This run uses the IHP SG13G2 PDK with a modified .lib file. The gates' delay, capacitance and power values were changed, so the results differ from those of the original IHP SG13G2. The other PDK files (.lef, .gds, wire RC) are unchanged.

File: src/rtl/regfile_write_arbiter.sv
// Round-robin arbiter sharing the register-file write port among four write-back
// requesters; the winner's address/data are registered onto wr_* one cycle later.
module regfile_write_arbiter #(
  parameter int DATA_WIDTH = 16
) (
  input  logic                    clk,
  input  logic                    rst_n,
  input  logic [3:0]              req_valid,
  input  logic [11:0]             req_addr,
  input  logic [4*DATA_WIDTH-1:0] req_data,
  output logic [3:0]              req_ready,
  input  logic                    hold,
  output logic                    wr_write,
  output logic [2:0]              wr_address,
  output logic [DATA_WIDTH-1:0]   wr_data,
  output logic [1:0]              wr_grant,
  output logic [15:0]             write_count
);

  logic [1:0]            ptr_q, ptr_d;
  logic                  wr_write_q, wr_write_d;
  logic [2:0]            wr_address_q, wr_address_d;
  logic [DATA_WIDTH-1:0] wr_data_q, wr_data_d;
  logic [1:0]            wr_grant_q, wr_grant_d;
  logic [15:0]           write_count_q, write_count_d;

  logic [3:0]            grant_oh;
  logic [1:0]            grant_idx;
  logic                  grant_any;
  logic [1:0]            scan_idx;
  logic [2:0]            addr_sel;
  logic [DATA_WIDTH-1:0] data_sel;

  // Ready is gated by rst_n so nothing can look accepted while reset is asserted.
  always_comb begin
    grant_oh  = 4'b0000;
    grant_idx = ptr_q;
    grant_any = 1'b0;
    scan_idx  = ptr_q;
    if (!hold && rst_n) begin
      for (int k = 0; k < 4; k++) begin
        scan_idx = ptr_q + 2'(k);
        if (!grant_any && req_valid[scan_idx]) begin
          grant_any          = 1'b1;
          grant_idx          = scan_idx;
          grant_oh[scan_idx] = 1'b1;
        end
      end
    end
  end

  assign req_ready = grant_oh;

  always_comb begin
    addr_sel = 3'd0;
    data_sel = '0;
    for (int i = 0; i < 4; i++) begin
      if (grant_idx == 2'(i)) begin
        addr_sel = req_addr[3*i +: 3];
        data_sel = req_data[DATA_WIDTH*i +: DATA_WIDTH];
      end
    end
  end

  always_comb begin
    ptr_d         = ptr_q;
    wr_write_d    = grant_any;
    wr_address_d  = wr_address_q;
    wr_data_d     = wr_data_q;
    wr_grant_d    = wr_grant_q;
    write_count_d = write_count_q;
    if (grant_any) begin
      ptr_d         = grant_idx + 2'd1;
      wr_address_d  = addr_sel;
      wr_data_d     = data_sel;
      wr_grant_d    = grant_idx;
      write_count_d = write_count_q + 16'd1;
    end
  end

  always_ff @(posedge clk or negedge rst_n) begin
    if (!rst_n) begin
      ptr_q         <= 2'd0;
      wr_write_q    <= 1'b0;
      wr_address_q  <= 3'd0;
      wr_data_q     <= '0;
      wr_grant_q    <= 2'd0;
      write_count_q <= 16'd0;
    end else begin
      ptr_q         <= ptr_d;
      wr_write_q    <= wr_write_d;
      wr_address_q  <= wr_address_d;
      wr_data_q     <= wr_data_d;
      wr_grant_q    <= wr_grant_d;
      write_count_q <= write_count_d;
    end
  end

  assign wr_write    = wr_write_q;
  assign wr_address  = wr_address_q;
  assign wr_data     = wr_data_q;
  assign wr_grant    = wr_grant_q;
  assign write_count = write_count_q;

endmodule

File: config.mk
export PLATFORM = ihp-sg13g2
export DESIGN_NAME = regfile_write_arbiter
export DESIGN_NICKNAME = d
export VERILOG_FILES = /design/src/rtl/regfile_write_arbiter.sv
export SDC_FILE = /design/constraint.sdc
export NUM_CORES = 1
export LEC_CHECK = 0
export CAP_MARGIN = 20
export CORE_MARGIN = 20
export CORE_UTILIZATION = 65
export CTS_CLUSTER_SIZE = 5
export DETAILED_ROUTE_END_ITERATION = 12
export DONT_BUFFER_PORTS = 1
export HOLD_SLACK_MARGIN = 0.03
export LIB_FILES = /design/modified/sg13g2_stdcell_typ_1p20V_25C.lib
export PLACE_DENSITY = 0.82
export SYNTH_ARGS = -nofsm -noshare
export SYNTH_HDL_FRONTEND = slang
export SYNTH_SLANG_ARGS = --single-unit
File: constraint.sdc
create_clock -name clk -period 1.92 [get_ports clk]
set_input_delay 0.096 -clock clk [delete_from_list [all_inputs] [get_ports clk]]
set_output_delay 0.096 -clock clk [all_outputs]
set_load 0.02 [all_outputs]
File: ihp-sg13g2_excerpts/config.mk
# From ihp-sg13g2/config.mk (excerpt)
# The design's config.mk overrides what is set with ?=.
export DONT_USE_CELLS += \
sg13g2_lgcp_1 \
sg13g2_sighold \
sg13g2_slgcp_1 \
sg13g2_dfrbp_2
export IO_PLACER_V ?= Metal2
export IO_PLACER_H ?= Metal3
export CORE_MARGIN ?= 17.5
export PLACE_DENSITY ?= 0.65
export MIN_ROUTING_LAYER    ?= Metal2
export MAX_ROUTING_LAYER    ?= Metal5
File: ihp-sg13g2_excerpts/tech.lef
# From ihp-sg13g2/lef/sg13g2_tech.lef (excerpt)
LAYER Metal2
  TYPE ROUTING ;
  DIRECTION VERTICAL ;
  PITCH 0.48 ;
  WIDTH 0.20 ;
END Metal2
LAYER Metal3
  TYPE ROUTING ;
  DIRECTION HORIZONTAL ;
  PITCH 0.42 ;
  WIDTH 0.20 ;
END Metal3
LAYER Metal4
  TYPE ROUTING ;
  DIRECTION VERTICAL ;
  PITCH 0.48 ;
  WIDTH 0.20 ;
END Metal4
LAYER Metal5
  TYPE ROUTING ;
  DIRECTION HORIZONTAL ;
  PITCH 0.42 ;
  WIDTH 0.20 ;
END Metal5
# From ihp-sg13g2/lef/sg13g2_stdcell.lef (excerpt)
SITE CoreSite
  CLASS CORE ;
  SIZE 0.48 BY 3.78 ;
END CoreSite
File: ihp-sg13g2_excerpts/setRC.tcl
# From ihp-sg13g2/setRC.tcl (excerpt)
# Resistance in kohm and capacitance in pF, per um of wire. Final timing uses extracted values instead.
set_layer_rc -layer Metal2 -resistance 2.53519E-03 -capacitance 1.69121E-04
set_layer_rc -layer Metal3 -resistance 1.54329E-03 -capacitance 1.82832E-04
set_layer_rc -layer Metal4 -resistance 6.31424E-04 -capacitance 1.66454E-04
set_layer_rc -layer Metal5 -resistance 6.84051E-04 -capacitance 8.57431E-05
set_wire_rc -signal -resistance 2.07259E-03 -capacitance 1.73072E-04
set_wire_rc -clock -resistance 2.48603E-03 -capacitance 1.44812E-04
File: ihp-sg13g2_excerpts/modified/cells.lib
/* Modified .lib (not the original IHP SG13G2 values) */
/* An excerpt, not the whole library; the values are the modified ones that the flow read. It holds,
   for a selection of cell families, the type with the most instances after synthesis (run 1). It
   also covers part of the worst setup path after layout (run 1). Delay tables are given for some
   arcs of that path, cut to the rows and columns near its slews and loads. Of an arc's conditions,
   only those that set its delay on the path are kept. The other tables are samples, cut to their
   first index points. Everything else is left out. */
/* /design/modified/sg13g2_stdcell_typ_1p20V_25C.lib (modified) */
library (sg13g2_stdcell_typ_1p20V_25C) {
  delay_model : table_lookup;
  capacitive_load_unit (1,pf);
  leakage_power_unit : "1pW";
  time_unit : "1ns";
  voltage_unit : "1V";
  nom_voltage : 1.2;
  power_lut_template (POWER_7x7ds1) {
    variable_1 : input_transition_time;
    variable_2 : total_output_net_capacitance;
  }
  lu_table_template (TIMING_DELAY_7x7ds1) {
    variable_1 : input_net_transition;
    variable_2 : total_output_net_capacitance;
  }
  power_lut_template (passive_POWER_7x1ds1) {
    variable_1 : input_transition_time;
  }
  cell (sg13g2_a21oi_1) {
    area : 9.072;
    cell_leakage_power : 114.477;
    pin (Y) {
      direction : "output";
      function : "!((A1*A2)+B1)";
      max_capacitance : 0.3;
    }
    pin (A1) {
      direction : "input";
      capacitance : 0.00280295;
    }
    pin (A2) {
      direction : "input";
      capacitance : 0.00283603;
    }
    pin (B1) {
      direction : "input";
      capacitance : 0.00267681;
    }
  }
  cell (sg13g2_a221oi_1) {
    area : 14.5152;
    pin (Y) {
      direction : "output";
      function : "!((A1*A2)+(B1*B2)+C1)";
      max_capacitance : 0.3;
      timing () {
        related_pin : "B1";
        timing_sense : negative_unate;
        timing_type : combinational;
        when : "(A1 * !A2 * B2 * !C1)";
        cell_rise (TIMING_DELAY_7x7ds1) {
          index_1 ("0.0186, 0.0966, 0.174");
          index_2 ("0.001, 0.0234");
          values ( \
            "0.116431, 0.361403", \
            "0.148968, 0.397659", \
            "0.172735, 0.429339" \
          );
        }
      }
    }
    pin (A1) {
      direction : "input";
      capacitance : 0.00275889;
    }
    pin (A2) {
      direction : "input";
      capacitance : 0.0027923;
    }
    pin (B1) {
      direction : "input";
      capacitance : 0.00271981;
    }
    pin (B2) {
      direction : "input";
      capacitance : 0.00280915;
    }
    pin (C1) {
      direction : "input";
      capacitance : 0.00265599;
    }
  }
  cell (sg13g2_and2_1) {
    area : 9.072;
    cell_leakage_power : 138.986;
    pin (X) {
      direction : "output";
      function : "(A*B)";
      max_capacitance : 0.3;
      timing () {
        related_pin : "A";
        timing_sense : positive_unate;
        timing_type : combinational;
        cell_rise (TIMING_DELAY_7x7ds1) {
          index_1 ("0.0186, 0.0966, 0.174");
          index_2 ("0.001, 0.0234, 0.039");
          values ( \
            "0.0716013, 0.145889, 0.193088", \
            "0.106366, 0.181705, 0.228822", \
            "0.12918, 0.205411, 0.252772" \
          );
        }
      }
    }
    pin (A) {
      direction : "input";
      capacitance : 0.00294937;
    }
    pin (B) {
      direction : "input";
      capacitance : 0.0029419;
    }
  }
  cell (sg13g2_buf_1) {
    area : 7.2576;
    cell_leakage_power : 63.9839;
    pin (X) {
      direction : "output";
      function : "A";
      max_capacitance : 0.3;
      timing () {
        related_pin : "A";
        timing_sense : positive_unate;
        timing_type : combinational;
        cell_rise (TIMING_DELAY_7x7ds1) {
          index_1 ("0.0966, 0.174, 0.3294");
          index_2 ("0.0234, 0.039, 0.0648");
          values ( \
            "0.167135, 0.21602, 0.296453", \
            "0.191272, 0.240064, 0.320632", \
            "0.227028, 0.275728, 0.355933" \
          );
        }
      }
    }
    pin (A) {
      direction : "input";
      capacitance : 0.00174281;
    }
  }
  cell (sg13g2_buf_2) {
    area : 9.072;
    pin (X) {
      direction : "output";
      function : "A";
      max_capacitance : 0.6;
      timing () {
        related_pin : "A";
        timing_sense : positive_unate;
        timing_type : combinational;
        cell_rise (TIMING_DELAY_7x7ds1) {
          index_1 ("0.0186, 0.0966, 0.174");
          index_2 ("0.001, 0.0468");
          values ( \
            "0.0627965, 0.141346", \
            "0.104729, 0.18449", \
            "0.131861, 0.21328" \
          );
        }
      }
    }
    pin (A) {
      direction : "input";
      capacitance : 0.00201683;
    }
  }
  cell (sg13g2_dfrbpq_1) {
    area : 48.9888;
    cell_leakage_power : 280.784;
    pin (Q) {
      direction : "output";
      function : "IQ";
      max_capacitance : 0.3;
      timing () {
        related_pin : "CLK";
        timing_sense : non_unate;
        timing_type : rising_edge;
        cell_rise (TIMING_DELAY_7x7ds1) {
          index_1 ("0.0186, 0.0966, 0.174");
          index_2 ("0.001, 0.0234, 0.039");
          values ( \
            "0.137555, 0.194969, 0.233087", \
            "0.170617, 0.228538, 0.266758", \
            "0.193206, 0.25102, 0.28923" \
          );
        }
      }
    }
    pin (CLK) {
      direction : "input";
      capacitance : 0.00218805;
      internal_power () {
        rise_power (passive_POWER_7x1ds1) {
          index_1 ("0.0186, 0.0966");
          values ( \
            "0.0142504, 0.013752" \
          );
        }
      }
    }
    pin (D) {
      direction : "input";
      capacitance : 0.0011215;
    }
    pin (RESET_B) {
      direction : "input";
      capacitance : 0.00401846;
    }
    ff (IQ,IQN) {
      clear : "RESET_B'";
      clocked_on : "CLK";
      next_state : "D";
    }
  }
  cell (sg13g2_inv_1) {
    area : 5.4432;
    cell_leakage_power : 44.7323;
    pin (Y) {
      direction : "output";
      function : "!(A)";
      max_capacitance : 0.3;
      timing () {
        related_pin : "A";
        timing_sense : negative_unate;
        timing_type : combinational;
        cell_rise (TIMING_DELAY_7x7ds1) {
          index_1 ("0.0186, 0.0966, 0.174");
          index_2 ("0.001, 0.0234, 0.039");
          values ( \
            "0.0261172, 0.107819, 0.162734", \
            "0.0505884, 0.161771, 0.218874", \
            "0.0628133, 0.204508, 0.268271" \
          );
        }
      }
    }
    pin (A) {
      direction : "input";
      capacitance : 0.00229396;
    }
  }
  cell (sg13g2_mux2_1) {
    area : 18.144;
    cell_leakage_power : 221.705;
    pin (X) {
      direction : "output";
      function : "(!S*A0)+(S*A1)";
      max_capacitance : 0.3;
      timing () {
        related_pin : "S";
        timing_sense : negative_unate;
        timing_type : combinational;
        when : "(A0 * !A1)";
        cell_fall (TIMING_DELAY_7x7ds1) {
          index_1 ("0.0186, 0.0966, 0.174");
          index_2 ("0.001, 0.0234");
          values ( \
            "0.203752, 0.300885", \
            "0.252828, 0.349856", \
            "0.284101, 0.380955" \
          );
        }
      }
      internal_power () {
        related_pin : "S";
        rise_power (POWER_7x7ds1) {
          index_1 ("0.0186, 0.0966");
          index_2 ("0.001, 0.0234");
          values ( \
            "0.0121629, 0.0126729", \
            "0.0120405, 0.0125246" \
          );
        }
      }
    }
    pin (A0) {
      direction : "input";
      capacitance : 0.00233566;
    }
    pin (A1) {
      direction : "input";
      capacitance : 0.00242307;
    }
    pin (S) {
      direction : "input";
      capacitance : 0.00424226;
    }
  }
  cell (sg13g2_nand2_1) {
    area : 7.2576;
    cell_leakage_power : 86.1203;
    pin (Y) {
      direction : "output";
      function : "!(A*B)";
      max_capacitance : 0.3;
      timing () {
        related_pin : "A";
        timing_sense : negative_unate;
        timing_type : combinational;
        cell_rise (TIMING_DELAY_7x7ds1) {
          index_1 ("0.0186, 0.0966");
          index_2 ("0.001, 0.0234, 0.039");
          values ( \
            "0.0363488, 0.138976, 0.208154", \
            "0.069929, 0.207221, 0.278866" \
          );
        }
      }
      internal_power () {
        related_pin : "B";
        rise_power (POWER_7x7ds1) {
          index_1 ("0.0186, 0.0966, 0.174");
          index_2 ("0.001, 0.0234");
          values ( \
            "0.00166879, 0.00179501", \
            "0.00153828, 0.00167855", \
            "0.00163781, 0.0016258" \
          );
        }
      }
    }
    pin (A) {
      direction : "input";
      capacitance : 0.00230874;
    }
    pin (B) {
      direction : "input";
      capacitance : 0.0023825;
    }
  }
  cell (sg13g2_nor2_1) {
    area : 7.2576;
    cell_leakage_power : 51.4126;
    pin (Y) {
      direction : "output";
      function : "!(A+B)";
      max_capacitance : 0.3;
      timing () {
        related_pin : "A";
        timing_sense : negative_unate;
        timing_type : combinational;
        cell_rise (TIMING_DELAY_7x7ds1) {
          index_1 ("0.0186, 0.0966, 0.174");
          index_2 ("0.001, 0.0234");
          values ( \
            "0.0360752, 0.148709", \
            "0.0564251, 0.175474", \
            "0.0674825, 0.198829" \
          );
        }
      }
    }
    pin (A) {
      direction : "input";
      capacitance : 0.00343597;
    }
    pin (B) {
      direction : "input";
      capacitance : 0.00329854;
    }
  }
  cell (sg13g2_o21ai_1) {
    area : 9.072;
    cell_leakage_power : 101.312;
    pin (Y) {
      direction : "output";
      function : "!((A1+A2)*B1)";
      max_capacitance : 0.3;
      timing () {
        related_pin : "A2";
        timing_sense : negative_unate;
        timing_type : combinational;
        cell_fall (TIMING_DELAY_7x7ds1) {
          index_1 ("0.174, 0.3294");
          index_2 ("0.001, 0.0234");
          values ( \
            "0.0835511, 0.219394", \
            "0.100235, 0.271072" \
          );
        }
      }
    }
    pin (A1) {
      direction : "input";
      capacitance : 0.00394471;
    }
    pin (A2) {
      direction : "input";
      capacitance : 0.0039085;
    }
    pin (B1) {
      direction : "input";
      capacitance : 0.00375527;
    }
  }
  cell (sg13g2_or2_1) {
    area : 9.072;
    cell_leakage_power : 90.767;
    pin (X) {
      direction : "output";
      function : "(A+B)";
      max_capacitance : 0.3;
      timing () {
        related_pin : "A";
        timing_sense : positive_unate;
        timing_type : combinational;
        cell_rise (TIMING_DELAY_7x7ds1) {
          index_1 ("0.0186, 0.0966");
          index_2 ("0.001, 0.0234");
          values ( \
            "0.049039, 0.106437", \
            "0.0813714, 0.139224" \
          );
        }
      }
    }
    pin (A) {
      direction : "input";
      capacitance : 0.00288844;
    }
    pin (B) {
      direction : "input";
      capacitance : 0.00268763;
    }
  }
  cell (sg13g2_xnor2_1) {
    area : 14.5152;
    cell_leakage_power : 140.232;
    pin (Y) {
      direction : "output";
      function : "!(A^B)";
      max_capacitance : 0.3;
      timing () {
        related_pin : "A";
        timing_sense : non_unate;
        timing_type : combinational;
        cell_rise (TIMING_DELAY_7x7ds1) {
          index_1 ("0.0186, 0.0966");
          index_2 ("0.001, 0.0234, 0.039");
          values ( \
            "0.0821381, 0.281487, 0.417284", \
            "0.123726, 0.33006, 0.466407" \
          );
        }
      }
    }
    pin (A) {
      direction : "input";
      capacitance : 0.00539692;
    }
    pin (B) {
      direction : "input";
      capacitance : 0.00488478;
    }
  }
}
The following results are with the modified .lib, not the original.
Cells and area after synthesis (run 1), for the excerpt's cell types

Cells by type:

| cell             | number | area (µm²) |
|---|---|---|
| nand2_1          | 88     | 638.7 |
| inv_1            | 47     | 255.8 |
| a21oi_1          | 45     | 408.2 |
| dfrbpq_1         | 40     | 1959.6 |
| mux2_1           | 40     | 725.8 |
| a221oi_1         | 38     | 551.6 |
| buf_1            | 32     | 232.2 |
| o21ai_1          | 24     | 217.7 |
| buf_2            | 19     | 172.4 |
| xnor2_1          | 12     | 174.2 |
| nor2_1           | 9      | 65.3 |
| and2_1           | 6      | 54.4 |
| or2_1            | 5      | 45.4 |
| other types (17) | 165    | 1932.3 |
| all cells        | 570    | 7433.5 |

Slew, load and delay along the final worst setup path (run 1)

Loads are pin plus wire capacitance. Wire resistance can move a delay away from a plain table lookup.

Path type: reg-to-reg
Clock arrival at the launching flip-flop: 0.2329 ns

Arc by arc:

| cell     | arc    | edges      | input wire delay (ns) | input transition (ns) | fanout | load capacitance (pF) | cell delay (ns) |
|---|---|---|---|---|---|---|---|
| dfrbpq_1 | CLK->Q | rise->rise | 0.0000                | 0.0417                | 8      | 0.0310                | 0.2231 |
| buf_1    | A->X   | rise->rise | 0.0001                | 0.1153                | 7      | 0.0248                | 0.1773 |
| buf_2    | A->X   | rise->rise | 0.0002                | 0.1204                | 7      | 0.0288                | 0.1616 |
| buf_2    | A->X   | rise->rise | 0.0005                | 0.0785                | 8      | 0.0335                | 0.1512 |
| buf_2    | A->X   | rise->rise | 0.0002                | 0.0876                | 8      | 0.0341                | 0.1572 |
| mux2_1   | S->X   | rise->fall | 0.0003                | 0.0890                | 1      | 0.0045                | 0.2634 |
| a221oi_1 | B1->Y  | fall->rise | 0.0000                | 0.0585                | 1      | 0.0140                | 0.2764 |
| o21ai_1  | A2->Y  | rise->fall | 0.0003                | 0.2900                | 1      | 0.0041                | 0.1182 |
| a21o_1   | B1->X  | fall->fall | 0.0000                | 0.0735                | 1      | 0.0019                | 0.1412 |

Arrival: 1.9041 ns
Data required time: 2.0591 ns
Setup slack: 0.1550 ns

The following results are with the modified .lib, not the original.
==> results.rst, run 1 <==
.. list-table::
   :header-rows: 1

   * - Metric
     - Value
   * - Run status
     - finished, final reports clean
   * - Area of the die
     - 0.0216 sq mm
   * - Fillers
     - 570
   * - Area taken by multi-input logic gates
     - 0.00455 sq mm
   * - Achievable frequency
     - 567 MHz
   * - Critical path, cell by cell
     - buf_1 > buf_2 > buf_2 > buf_2 > mux2_1 > a221oi_1 > o21ai_1 > a21o_1
   * - Power density relative to cell area
     - 566 mW/mm^2
   * - Max Clock Skew
     - 0.00686 ns
   * - WP buf/inv
     - 4
   * - Data required time of the worst path
     - 2.06 ns
   * - Most repeated cell in the gate-level netlist after synthesis
     - nand2_1
   * - Minimum setup slack in the final design
     - 0.155 ns
   * - Pins over their fanout limit
     - 0
   * - Total Nets Final
     - 693
   * - Reg-to-reg endpoint
     - wr_data[7]$_DFFE_PN0P_
   * - Number of setup violations in the final report
     - 0
   * - Switch Pwr
     - 1.27 mW
   * - Final wirelength
     - 18300 um
   * - Synth Warn #
     - 1
   * - H-tree depth
     - 3
   * - Portion of total power attributed to the clock network
     - 0.073
   * - Critical Path Source Type
     - register
   * - Tcrit/Tclk final
     - 0.919
   * - Clock root cell
     - buf_4
   * - Worst path slowest cell
     - a221oi_1
   * - Stage delay of the slowest cell on the critical path
     - 0.28 ns
   * - Mean post-synth cell area
     - 13.0 sq um
   * - Core utilization of the finished layout
     - 0.700
   * - Routability cong.
     - 0.585
   * - Fraction of power spent switching nets
     - 0.295
   * - Max Buffers Root-to-Sink
     - 2
   * - Worst Hold Class
     - input port to register
   * - Number of antenna violations at the first check in global routing
     - 0
   * - GR Util All Layers
     - 0.113
   * - Most frequent cells after synthesis
     - nand2_1, inv_1, a21oi_1
   * - Routed vias
     - 4378
   * - # DRC
     - 0
   * - Syn Inst Count
     - 570
   * - Number of nets in the synthesized netlist
     - 653
   * - R2r startpoint
     - ptr_q[0]$_DFFE_PN0P_
   * - Metal4 routed wirelength
     - 1230 um
   * - Antenna-violating nets left
     - 0
   * - Least-Margin Pin Slew
     - 0.411 ns
   * - CP endpoint kind
     - register
   * - Min-Delay Endpoint
     - wr_data[7]$_DFFE_PN0P_
   * - Detailed router's first-iteration violation count
     - 441
   * - Sequential-to-total area share from yosys stat
     - 0.264
   * - GRT overflow
     - 0
   * - Type of the setup path with the least slack
     - register to register
   * - Vertical die dimension
     - 147 um
   * - Antenna diode instance count
     - 0
   * - Worst IR drop on VDD
     - 8.77 mV
   * - Die width
     - 147 um
   * - Synth cell types
     - 30
   * - Normalized max-slew margin
     - 0.836
   * - Portion of total power attributed to combinational logic
     - 0.400
   * - First-pass GRT wire length
     - 28000 um
   * - Clock network latency to the later pin of the worst-skew pair
     - 0.24 ns
   * - Number of pins exceeding their max-slew limit in the final report
     - 0
   * - Metal3 routed wirelength
     - 7510 um
   * - Cell taking the most area after synthesis
     - dfrbpq_1
   * - Worst Setup Slack post-DPL
     - 0.0603 ns
   * - Via count of the first global-routing pass
     - 4084
   * - HPWL after detailed placement
     - 14600 um
   * - Sequential share of power
     - 0.527
   * - Hold_sp
     - req_data[23]
   * - Leak
     - 148 nW
   * - Area growth syn-to-layout
     - 2.34%
   * - Number of buffers inserted during clock tree synthesis
     - 9
   * - Most numerous cell on the critical path
     - buf_2
   * - Final min period
     - 1.76 ns
   * - Ports placed on the boundary
     - 125
   * - Number of max-capacitance violations reported
     - 0
   * - Fraction of layout cells with a size suffix above 1
     - 0.0411
   * - Port Buf Inserts
     - 0
   * - Placed cells
     - 591
   * - Initial Util
     - 0.684
   * - TritonCTS clock tree
     - built
   * - Length of routed wiring on Metal2
     - 9580 um
   * - Setup TNS Final
     - 0 ns
   * - Maximum number of pins on one net before global-route repair
     - 41
   * - Non-filler instance count after layout
     - 608
   * - Worst-case register-to-register setup slack
     - 0.16 ns
   * - Gate family responsible for the most delay along the worst path
     - buffers and inverters
   * - Standard-cell rows
     - 27
   * - Share of the synthesized area in the top cell type
     - 0.264
   * - Top_reg_cell synth
     - dfrbpq_1
   * - Hold Slack
     - 0.141 ns
   * - Detailed Routing Iterations Pass 1
     - 5
   * - Synth top area cells
     - dfrbpq_1, mux2_1, nand2_1
   * - Hold Violations, Final
     - 0
   * - Number of buffers added for setup after CTS
     - 0
   * - Hold Path Depth
     - 2
   * - Unrepaired setup endpoints after global routing
     - false
   * - Netlist area before placement
     - 0.00743 sq mm
   * - Tapcell Cnt
     - 0
   * - Core footprint
     - 0.0109 sq mm
   * - Via density
     - 7.20
   * - Register area
     - 0.00196 sq mm
   * - TritonCTS sink count
     - 40
   * - Clock transition at path regs
     - 0.04 ns
   * - Worst reg2reg path depth
     - 8
   * - Largest fanout on the critical path
     - 8
   * - WL/cell
     - 30.1 um
   * - Internal power
     - 3.04 mW
   * - Synth Register Bits
     - 40
   * - Data arrival, critical path
     - 1.90 ns
==> how the worst max path moves through the flow <==
stage | endpoint | start | slack [ns] | cells after the start
3_3_place_gp | wr_data[7]$_DFFE_PN0P_ | ptr_q[0]$_DFFE_PN0P_ | 0.14 | 8
6_report | wr_data[7]$_DFFE_PN0P_ | ptr_q[0]$_DFFE_PN0P_ | 0.16 | 8
2_1_floorplan | wr_data[10]$_DFFE_PN0P_ | ptr_q[1]$_DFFE_PN0P_ | 0.49 | 9
3_5_place_dp | wr_data[7]$_DFFE_PN0P_ | ptr_q[0]$_DFFE_PN0P_ | 0.06 | 8
4_1_cts | wr_data[7]$_DFFE_PN0P_ | ptr_q[0]$_DFFE_PN0P_ | 0.05 | 8
5_1_grt | wr_data[10]$_DFFE_PN0P_ | ptr_q[0]$_DFFE_PN0P_ | 0.03 | 7
==> final cells by class <==
cell class | instances | area share
Timing Repair Buffer | 93 | 0.0933
Sequential cell | 40 | 0.258
Multi-Input combinational cell | 419 | 0.598
Clock buffer | 9 | 0.0172
Inverter | 47 | 0.0336
==> routing by layer <==
metal,part of all wire,global-route usage,vias up
Metal5,0,0,-
Metal4,0.067,0.00988,0
Metal3,0.41,0.156,225
Metal2,0.52,0.304,2035
Metal1,-,-,2118
==> kinds of logic (layout without fill, tap and decap cells) <==
kind of cell / Yosys count / in the layout / share of synthesized area
flip-flops: 40 / 40 / 0.264
AND/OR/NAND/NOR: 233 / 233 / 0.286
AO/OA/AOI/OAI: 129 / 129 / 0.196
buffers and inverters: 111 / 149 / 0.124
XOR/XNOR: 17 / 17 / 0.0332
multiplexers: 40 / 40 / 0.0976
==> state kept, by name, indices dropped and copies added (netlist names) <==
| name | flops |
|---|---|
| wr_grant | 2 |
| ptr_q | 2 |
| wr_write | 1 |
| wr_data | 16 |
| write_count | 16 |
| wr_address | 3 |
==> what timing repair did <==
| item | in CTS | in global routing |
|---|---|---|
| gates resized for setup | 0 | 7 |
| hold buffers | 1 | 0 |
| setup endpoints to repair | 0 | 13 |
| hold endpoints to repair | 40 | 0 |
==> power by group through the flow <==
stage	clock, mW	sequential [mW]	combinational, mW
floorplan	0	2.21	1.45
global placement	0	2.29	1.62
detailed placement	0	2.30	1.67
CTS	0.314	2.28	1.69
global route	0.347	2.30	1.87
finish	0.315	2.27	1.72
==> per-stage QoR <==
stage	power [mW]	instance area [sq um]
2_1_floorplan	3.66	7430
6_report	4.31	7610
5_1_grt	4.51	7610
3_3_place_gp	3.91	7400
4_1_cts	4.28	7540
3_5_place_dp	3.97	7400
==> layout by cell type, fill, tap and decap left out, drive strengths merged <==
cell type,count
nand2,88
nor3,2
and2,6
inv,47
nor2b,6
nand2b,24
nor2,10
xnor2,12
dlygate4sd3,1
nand3b,19
o21ai,24
a21o,20
or4,1
and3,1
mux2,40
xor2,5
a221oi,38
a22oi,2
nand3,23
or2,5
dfrbpq,40
nor4,5
and4,3
a21oi,45
nand4,40
buf,101
No activity file was read; power rests on OpenSTA's default activity.
==> run 2, diff against run 1 <==
--- a/config.mk
+++ b/config.mk
@@ -5,6 +5,7 @@
 export SDC_FILE = /design/constraint.sdc
 export NUM_CORES = 1
 export LEC_CHECK = 0
+export ABC_AREA = 1
 export CAP_MARGIN = 20
 export CORE_MARGIN = 20
 export CORE_UTILIZATION = 65
@@ -13,7 +14,7 @@
 export DONT_BUFFER_PORTS = 1
 export HOLD_SLACK_MARGIN = 0.03
 export LIB_FILES = /design/modified/sg13g2_stdcell_typ_1p20V_25C.lib
-export PLACE_DENSITY = 0.82
+export PLACE_DENSITY = 0.83
 export SYNTH_ARGS = -nofsm -noshare
 export SYNTH_HDL_FRONTEND = slang
 export SYNTH_SLANG_ARGS = --single-unit
==> constraint.sdc (replaced) <==
create_clock -name clk -period 1.92 [get_ports clk]
set_input_delay 0.288 -clock clk [delete_from_list [all_inputs] [get_ports clk]]
set_output_delay 0.288 -clock clk [all_outputs]
set_load 0.02 [all_outputs]
The following results are with the modified .lib, not the original.
==> run 2 against run 1 <==
Routed wire length fell by 25%. Non-clock buffer count fell by 46. Clock power increased by 4%.
==> results.rst, run 2 <==
.. list-table::
   :header-rows: 1

   * - Metric
     - Value
   * - Top_reg_cell synth
     - dfrbpq_1 (unchanged)
   * - Number of buffers inserted by hold repair at cts
     - 0 (was 1)
   * - Pins over their fanout limit
     - 0 (unchanged)
   * - Total Nets Final
     - 631 (was 693)
   * - Type of the setup path with the least slack
     - register to register (unchanged)
   * - Maximum number of pins on one net before global-route repair
     - 42 (was 41)
   * - Worst IR drop on VDD
     - 5.66 mV (was 8.77 mV)
   * - Area of the die
     - 0.0196 sq mm (was 0.0216 sq mm)
   * - Number of setup violations in the final report
     - 0 (unchanged)
   * - Leak
     - 116 nW (was 148 nW)
   * - Portion of total power attributed to the clock network
     - 0.070 (was 0.073)
   * - Fillers
     - 445 (was 570)
   * - Routability cong.
     - 0.607 (was 0.585)
   * - Hold Violations, Final
     - 0 (unchanged)
   * - Register area
     - 0.00196 sq mm (about the same)
   * - Final wirelength
     - 13800 um (was 18300 um)
   * - Least-Margin Pin Slew
     - 0.270 ns (was 0.411 ns)
   * - Clock root cell
     - buf_4 (unchanged)
   * - Worst-case register-to-register setup slack
     - 0.12 ns (was 0.16 ns)
   * - WL/cell
     - 25.3 um (was 30.1 um)
   * - First-pass GRT wire length
     - 21000 um (was 28000 um)
   * - Reg-to-reg endpoint
     - wr_data[6]$_DFFE_PN0P_ (was wr_data[7]$_DFFE_PN0P_)
   * - Fraction of power spent switching nets
     - 0.378 (was 0.295)
   * - Placed Instance Area
     - 0.00644 sq mm (was 0.00740 sq mm)
   * - Setup TNS Final
     - 0 ns (unchanged)
   * - Number of max-capacitance violations reported
     - 0 (unchanged)
   * - Core footprint
     - 0.00943 sq mm (was 0.0109 sq mm)
   * - Max Clock Skew
     - 0.00660 ns (was 0.00686 ns)
   * - Run status
     - finished, final reports clean (unchanged)
   * - Vertical die dimension
     - 140 um (was 147 um)
   * - Via density
     - 5.75 (was 7.20)
   * - Internal power
     - 2.90 mW (was 3.04 mW)
   * - Number of antenna violations at the first check in global routing
     - 0 (unchanged)
   * - CP endpoint kind
     - register (unchanged)
   * - Syn Inst Count
     - 513 (was 570)
   * - Most repeated cell in the gate-level netlist after synthesis
     - inv_1 (was nand2_1)
   * - Antenna-violating nets left
     - 0 (unchanged)
   * - H-tree depth
     - 3 (unchanged)
   * - Largest fanout on the critical path
     - 8 (unchanged)
   * - Via count of the first global-routing pass
     - 3178 (was 4084)
   * - Routed vias
     - 3138 (was 4378)
   * - Standard-cell rows
     - 25 (was 27)
   * - Number of nets in the synthesized netlist
     - 596 (was 653)
   * - GR Util All Layers
     - 0.0962 (was 0.113)
   * - Synth Register Bits
     - 40 (unchanged)
   * - Fraction of layout cells with a size suffix above 1
     - 0.289 (was 0.0411)
   * - Most common cell after layout, fill and taps aside
     - inv_1 (was nand2_1)
   * - Finished Cell Area
     - 0.00668 sq mm (was 0.00761 sq mm)
   * - Total power of the final layout
     - 4.67 mW (was 4.31 mW)
   * - Synth Warn #
     - 1 (unchanged)
   * - Tapcell Cnt
     - 0 (unchanged)
   * - Worst Setup Slack post-DPL
     - 0.0286 ns (was 0.0603 ns)
   * - # DRC
     - 0 (unchanged)
   * - Detailed Routing Iterations Pass 1
     - 4 (was 5)
   * - Detailed router's first-iteration violation count
     - 199 (was 441)
   * - Top library cells by usage in the layout, fill and taps aside
     - inv_1, nor2_1, nor2b_1 (was nand2_1, buf_1, inv_1)
   * - Most frequent cells after synthesis
     - inv_1, nor2_1, nor2b_1 (was nand2_1, inv_1, a21oi_1)
   * - Netlist area before placement
     - 0.00651 sq mm (was 0.00743 sq mm)
   * - Area taken by multi-input logic gates
     - 0.00325 sq mm (was 0.00455 sq mm)
   * - Initial Util
     - 0.690 (was 0.684)
   * - Portion of total power attributed to combinational logic
     - 0.427 (was 0.400)
   * - Data arrival, critical path
     - 1.94 ns (was 1.90 ns)
   * - Switch Pwr
     - 1.77 mW (was 1.27 mW)
   * - Achievable frequency
     - 554 MHz (was 567 MHz)
   * - Minimum setup slack in the final design
     - 0.115 ns (was 0.155 ns)
   * - Worst Hold Class
     - input port to async pin (was input port to register)
   * - Unrepaired setup endpoints after global routing
     - true (was false)
   * - Critical Path Source Type
     - register (unchanged)
   * - Area growth syn-to-layout
     - 2.68% (was 2.34%)
   * - Normalized max-slew margin
     - 0.892 (was 0.836)
   * - Final min period
     - 1.80 ns (was 1.76 ns)
   * - Antenna diode instance count
     - 0 (unchanged)
   * - Ports placed on the boundary
     - 125 (unchanged)
   * - GRT overflow
     - 0 (unchanged)
   * - Share of the synthesized area in the top cell type
     - 0.301 (was 0.264)
   * - Sequential-to-total area share from yosys stat
     - 0.301 (was 0.264)
   * - Cell taking the most area after synthesis
     - dfrbpq_1 (unchanged)
   * - Clock network latency to the later pin of the worst-skew pair
     - 0.24 ns (about the same)
   * - R2r startpoint
     - ptr_q[0]$_DFFE_PN0P_ (unchanged)
   * - Number of buffers inserted during clock tree synthesis
     - 9 (unchanged)
   * - Power density relative to cell area
     - 699 mW/mm^2 (was 566 mW/mm^2)
   * - Sequential share of power
     - 0.503 (was 0.527)
   * - Max Buffers Root-to-Sink
     - 2 (unchanged)
   * - Worst reg2reg path depth
     - 19 (was 8)
   * - Synth top area cells
     - dfrbpq_1, inv_1, nor3_2 (was dfrbpq_1, mux2_1, nand2_1)
   * - Mean post-synth cell area
     - 12.7 sq um (was 13.0 sq um)
   * - Die width
     - 140 um (was 147 um)
   * - Clock transition at path regs
     - 0.05 ns (was 0.04 ns)
   * - Data required time of the worst path
     - 2.06 ns (about the same)
   * - Synth cell types
     - 28 (was 30)
   * - Number of pins exceeding their max-slew limit in the final report
     - 0 (unchanged)
   * - TritonCTS clock tree
     - built (unchanged)
   * - Tcrit/Tclk final
     - 0.940 (was 0.919)
   * - Port Buf Inserts
     - 0 (unchanged)
   * - TritonCTS sink count
     - 40 (unchanged)
   * - HPWL after detailed placement
     - 11300 um (was 14600 um)
-- run 2: cells by family after synthesis --
group,after synthesis,share of synthesized area
flip-flops,40,0.301
buffers and inverters,180,0.203
XOR/XNOR,12,0.0268
AND/OR/NAND/NOR,270,0.450
AO/OA/AOI/OAI,11,0.0187
-- run 2: worst max-delay path, cell delays in order, from the launching register on --
cell      delay (ns)
dfrbpq_2        0.24
inv_16          0.06
nor2_2          0.07
nor2_2          0.06
inv_4           0.04
nor2_2          0.03
nor2_2          0.09
inv_2           0.07
nor3_2          0.11
buf_1           0.15
nor2_2          0.07
nor2_2          0.05
nor2_1          0.04
nor2_2          0.12
buf_2           0.22
nor4_2          0.08
nor2_2          0.04
inv_1           0.06
nor3_2          0.07
nor2b_1         0.04
-- run 2: metal layers --
layer   global-route usage  up-vias  part of all wire  wire length (um)
Metal1                   -     1628                 -                 -
Metal2               0.248     1408              0.52              7190
Metal3               0.145      102              0.43              5900
Metal4             0.00525        0             0.052               722
Metal5                   0        -                 0                 0
-- run 2: per-stage QoR --
step	util	cells	hold slack [ns]
detailed placement	0.683	532	0.330
finish	0.708	546	0.134
floorplan	-	513	0.301
CTS	0.697	541	0.136
global placement	0.683	532	0.323
global route	0.708	546	0.113
-- run 2: timing repair --
item | 4_1_cts | 5_1_grt
pin swaps | 0 | 7
setup buffers | 0 | 5
endpoints found under the setup margin | 1 | 13
resized for setup | 2 | 21
-- run 2: cell type report --
| type | count | share of cell area |
|---|---|---|
| Clock buffer | 9 | 0.0195 |
| Multi-Input combinational cell | 293 | 0.486 |
| Sequential cell | 40 | 0.294 |
| Timing Repair Buffer | 47 | 0.0581 |
| Inverter | 157 | 0.142 |
-- run 2: worst max-delay path by stage --
stage	from	end	slack (ns)
finish	ptr_q[0]$_DFFE_PN0P_	wr_data[6]$_DFFE_PN0P_	0.12
global route	ptr_q[0]$_DFFE_PN0P_	req_ready[0]	-0.08
CTS	ptr_q[0]$_DFFE_PN0P_	req_ready[0]	0.01
detailed placement	ptr_q[0]$_DFFE_PN0P_	wr_data[6]$_DFFE_PN0P_	0.03
global placement	ptr_q[0]$_DFFE_PN0P_	wr_data[11]$_DFFE_PN0P_	0.13
floorplan	ptr_q[0]$_DFFE_PN0P_	req_ready[0]	0.43
-- run 2: power groups by stage --
stage	clock network (mW)	registers, mW	logic (mW)
floorplan	0	2.27	1.79
global placement	0	2.38	1.81
detailed placement	0	2.38	1.89
CTS	0.335	2.37	1.89
global route	0.364	2.39	2.20
finish	0.328	2.35	2.00
==> run 3, diff against run 2 <==
==> constraint.sdc (replaced) <==
create_clock -name clk -period 1.8 [get_ports clk]
set_input_delay 0.27 -clock clk [delete_from_list [all_inputs] [get_ports clk]]
set_output_delay 0.27 -clock clk [all_outputs]
set_load 0.02 [all_outputs]
The following results are with the modified .lib, not the original.
==> run 3 against run 2 <==
Sequential share of layout area decreased by 0.85 points. Worst hold slack got worse by 0.024 ns. Total power increased by 9.1%. Largest cell class unchanged. Non-clock buffer count increased by 10. Sequential cell count unchanged. Routed wire length decreased by 1.3%.
==> results.rst, run 3 (same netlist as run 2, synthesis figures left out) <==
.. list-table::
   :header-rows: 1

   * - Metric
     - Value
   * - Run status
     - finished, final reports clean (unchanged)
   * - Normalized max-slew margin
     - 0.887 (was 0.892)
   * - Most common cell after layout, fill and taps aside
     - inv_1 (unchanged)
   * - Portion of total power attributed to the clock network
     - 0.068 (was 0.070)
   * - Number of buffers inserted by hold repair at cts
     - 0 (unchanged)
   * - WL/cell
     - 24.5 um (was 25.3 um)
   * - Switch Pwr
     - 1.93 mW (was 1.77 mW)
   * - Critical Path Source Type
     - register (unchanged)
   * - Clock network latency to the later pin of the worst-skew pair
     - 0.24 ns (about the same)
   * - GRT overflow
     - 0 (unchanged)
   * - Initial Util
     - 0.690 (unchanged)
   * - Routed vias
     - 3046 (was 3138)
   * - Clock transition at path regs
     - 0.05 ns (about the same)
   * - Achievable frequency
     - 567 MHz
   * - Via count of the first global-routing pass
     - 3115 (was 3178)
   * - Core footprint
     - 0.00943 sq mm (unchanged)
   * - Detailed Routing Iterations Pass 1
     - 4 (unchanged)
   * - Max Clock Skew
     - 0.00558 ns (was 0.00660 ns)
   * - Internal power
     - 3.17 mW (was 2.90 mW)
   * - Number of pins exceeding their max-slew limit in the final report
     - 0 (unchanged)
   * - Number of max-capacitance violations reported
     - 0 (unchanged)
   * - Pins over their fanout limit
     - 0 (unchanged)
   * - Stage delay of the slowest cell on the critical path
     - 0.24 ns (about the same)
   * - Worst IR drop on VDD
     - 8.79 mV (was 5.66 mV)
   * - GR Util All Layers
     - 0.0934 (was 0.0962)
   * - Area growth syn-to-layout
     - 5.74% (was 2.68%)
   * - HPWL after detailed placement
     - 11100 um (was 11300 um)
   * - Standard-cell rows
     - 25 (unchanged)
   * - Least-Margin Pin Slew
     - 0.285 ns (was 0.270 ns)
   * - Metal3 routed wirelength
     - 5950 um (was 5900 um)
   * - TritonCTS clock tree
     - built (unchanged)
   * - Maximum number of pins on one net before global-route repair
     - 42 (unchanged)
   * - Clock root cell
     - buf_4 (unchanged)
   * - Placed Instance Area
     - 0.00648 sq mm (was 0.00644 sq mm)
   * - Hold Violations, Final
     - 0 (unchanged)
   * - Metal4 routed wirelength
     - 267 um (was 722 um)
   * - Port Buf Inserts
     - 0 (unchanged)
   * - Critical path, cell by cell
     - inv_16 > nor2_2 > nor2_2 > inv_4 > nor2_2 > nor2_2 > inv_4 > nor3_2 > inv_1 > a221oi_1 > inv_1 > a21oi_2 > buf_8 (was inv_16 > nor2_2 > nor2_2 > inv_4 > nor2_2 > nor2_2 > inv_2 > nor3_2 > buf_1 > nor2_2 > nor2_2 > nor2_1 > nor2_2 > buf_2 > nor4_2 > nor2_2 > inv_1 > nor3_2 > nor2b_1)
   * - Final min period
     - 1.76 ns
   * - Ports placed on the boundary
     - 125 (unchanged)
   * - Length of routed wiring on Metal2
     - 7420 um (was 7190 um)
   * - First-pass GRT wire length
     - 20400 um (was 21000 um)
   * - Vertical die dimension
     - 140 um (unchanged)
   * - Most numerous cell on the critical path
     - nor2_2 (unchanged)
   * - Worst Hold Class
     - input port to async pin (unchanged)
   * - Portion of total power attributed to combinational logic
     - 0.445 (was 0.427)
   * - Fraction of layout cells with a size suffix above 1
     - 0.311 (was 0.289)
   * - Area of the die
     - 0.0196 sq mm (unchanged)
   * - Leak
     - 109 nW (was 116 nW)
   * - Sequential share of power
     - 0.487 (was 0.503)
   * - Routability cong.
     - 0.607 (about the same)
   * - Antenna-violating nets left
     - 0 (unchanged)
   * - Fraction of power spent switching nets
     - 0.378 (about the same)
   * - Data required time of the worst path
     - 1.53 ns (was 2.06 ns)
   * - CP endpoint kind
     - primary output (was register)
   * - H-tree depth
     - 3 (unchanged)
   * - Tapcell Cnt
     - 0 (unchanged)
   * - Fillers
     - 455 (was 445)
   * - Via density
     - 5.48 (was 5.75)
   * - Total Nets Final
     - 641 (was 631)
   * - Number of buffers inserted during clock tree synthesis
     - 9 (unchanged)
   * - TritonCTS sink count
     - 40 (unchanged)
   * - Worst Setup Slack post-DPL
     - 0.0353 ns (was 0.0286 ns)
   * - Unrepaired setup endpoints after global routing
     - true (unchanged)
   * - Type of the setup path with the least slack
     - register to primary output (was register to register)
   * - Largest fanout on the critical path
     - 7 (was 8)
   * - Top library cells by usage in the layout, fill and taps aside
     - inv_1, nor2_1, nor2b_1 (unchanged)
   * - Antenna diode instance count
     - 0 (unchanged)
   * - Power density relative to cell area
     - 741 mW/mm^2 (was 699 mW/mm^2)
   * - Tcrit/Tclk final
     - 0.980
   * - Number of antenna violations at the first check in global routing
     - 0 (unchanged)
   * - Max Buffers Root-to-Sink
     - 2 (unchanged)
   * - Die width
     - 140 um (unchanged)
   * - Minimum setup slack in the final design
     - 0.0359 ns (was 0.115 ns)
   * - Finished Cell Area
     - 0.00688 sq mm (was 0.00668 sq mm)
   * - Detailed router's first-iteration violation count
     - 185 (was 199)
   * - Data arrival, critical path
     - 1.49 ns (was 1.94 ns)
   * - Final wirelength
     - 13600 um (was 13800 um)
   * - # DRC
     - 0 (unchanged)
   * - Worst path slowest cell
     - dfrbpq_2 (unchanged)
   * - Number of setup violations in the final report
     - 0 (unchanged)
## run 3: cell count changes in the layout (fill, tap and decap cells not counted), sizes merged
cell / previous run / this run
buf: 56 / 66
## run 3: power by group through the flow
stage	clock network [mW]	registers [mW]	logic [mW]
3_5_place_dp	0	2.51	2.06
5_1_grt	0.383	2.53	2.48
2_1_floorplan	0	2.42	1.91
4_1_cts	0.355	2.51	2.07
3_3_place_gp	0	2.51	1.98
6_report	0.345	2.48	2.27
## run 3: worst paths after layout
kind,slack (ns),to,from,cells past startpoint
setup reg to reg,0.07,wr_address[2]$_DFFE_PN0P_,ptr_q[0]$_DFFE_PN0P_,19
hold reg to reg,0.33,wr_grant[1]$_DFFE_PN0P_,wr_grant[1]$_DFFE_PN0P_,2
hold / removal,0.11,wr_data[14]$_DFFE_PN0P_,rst_n,0
min in group clk,0.21,wr_data[4]$_DFFE_PN0P_,req_data[52],3
setup / recovery,0.04,req_ready[0],ptr_q[0]$_DFFE_PN0P_,13
max in group asynchronous,1.66,write_count[10]$_DFFE_PN0P_,rst_n,0
## run 3: what timing repair did
action,4_1_cts,5_1_grt
cloned,0,0
pin swaps,1,4
setup buffers,2,11
resized for setup,3,29
setup endpoints to repair,4,28
## run 3: critical path, delay by kind of cell, from the launching register on
family	cells	cell delay (ns)
simple gates	5	0.35
buf+inv	6	0.42
flops	1	0.24
compound gates	2	0.25
## run 3: layer usage
metal | global-route usage | share of wire | up-vias
Metal1 | - | - | 1652
Metal2 | 0.240 | 0.54 | 1337
Metal3 | 0.145 | 0.44 | 57
Metal4 | 0 | 0.020 | 0
Metal5 | 0 | 0 | -
## run 3: per-stage QoR
| step | TNS (ns) | utilization | power (mW) | hold slack [ns] | cells |
|---|---|---|---|---|---|
| 6_report | 0 | 0.730 | 5.10 | 0.110 | 556 |
| 4_1_cts | 0 | 0.703 | 4.93 | 0.108 | 545 |
| 3_5_place_dp | 0 | 0.687 | 4.57 | 0.330 | 535 |
| 5_1_grt | -0.382 | 0.730 | 5.39 | 0.0850 | 556 |
| 2_1_floorplan | 0 | - | 4.33 | 0.301 | 513 |
| 3_3_place_gp | 0 | 0.687 | 4.49 | 0.324 | 535 |
## run 3: area by class of cell
cell class                      count  area [sq um]  area share
Sequential cell                    40          1960       0.285
Multi-Input combinational cell    293          3330       0.484
Inverter                          157           954       0.139
Clock buffer                        9           131      0.0190
Timing Repair Buffer               57           504      0.0733
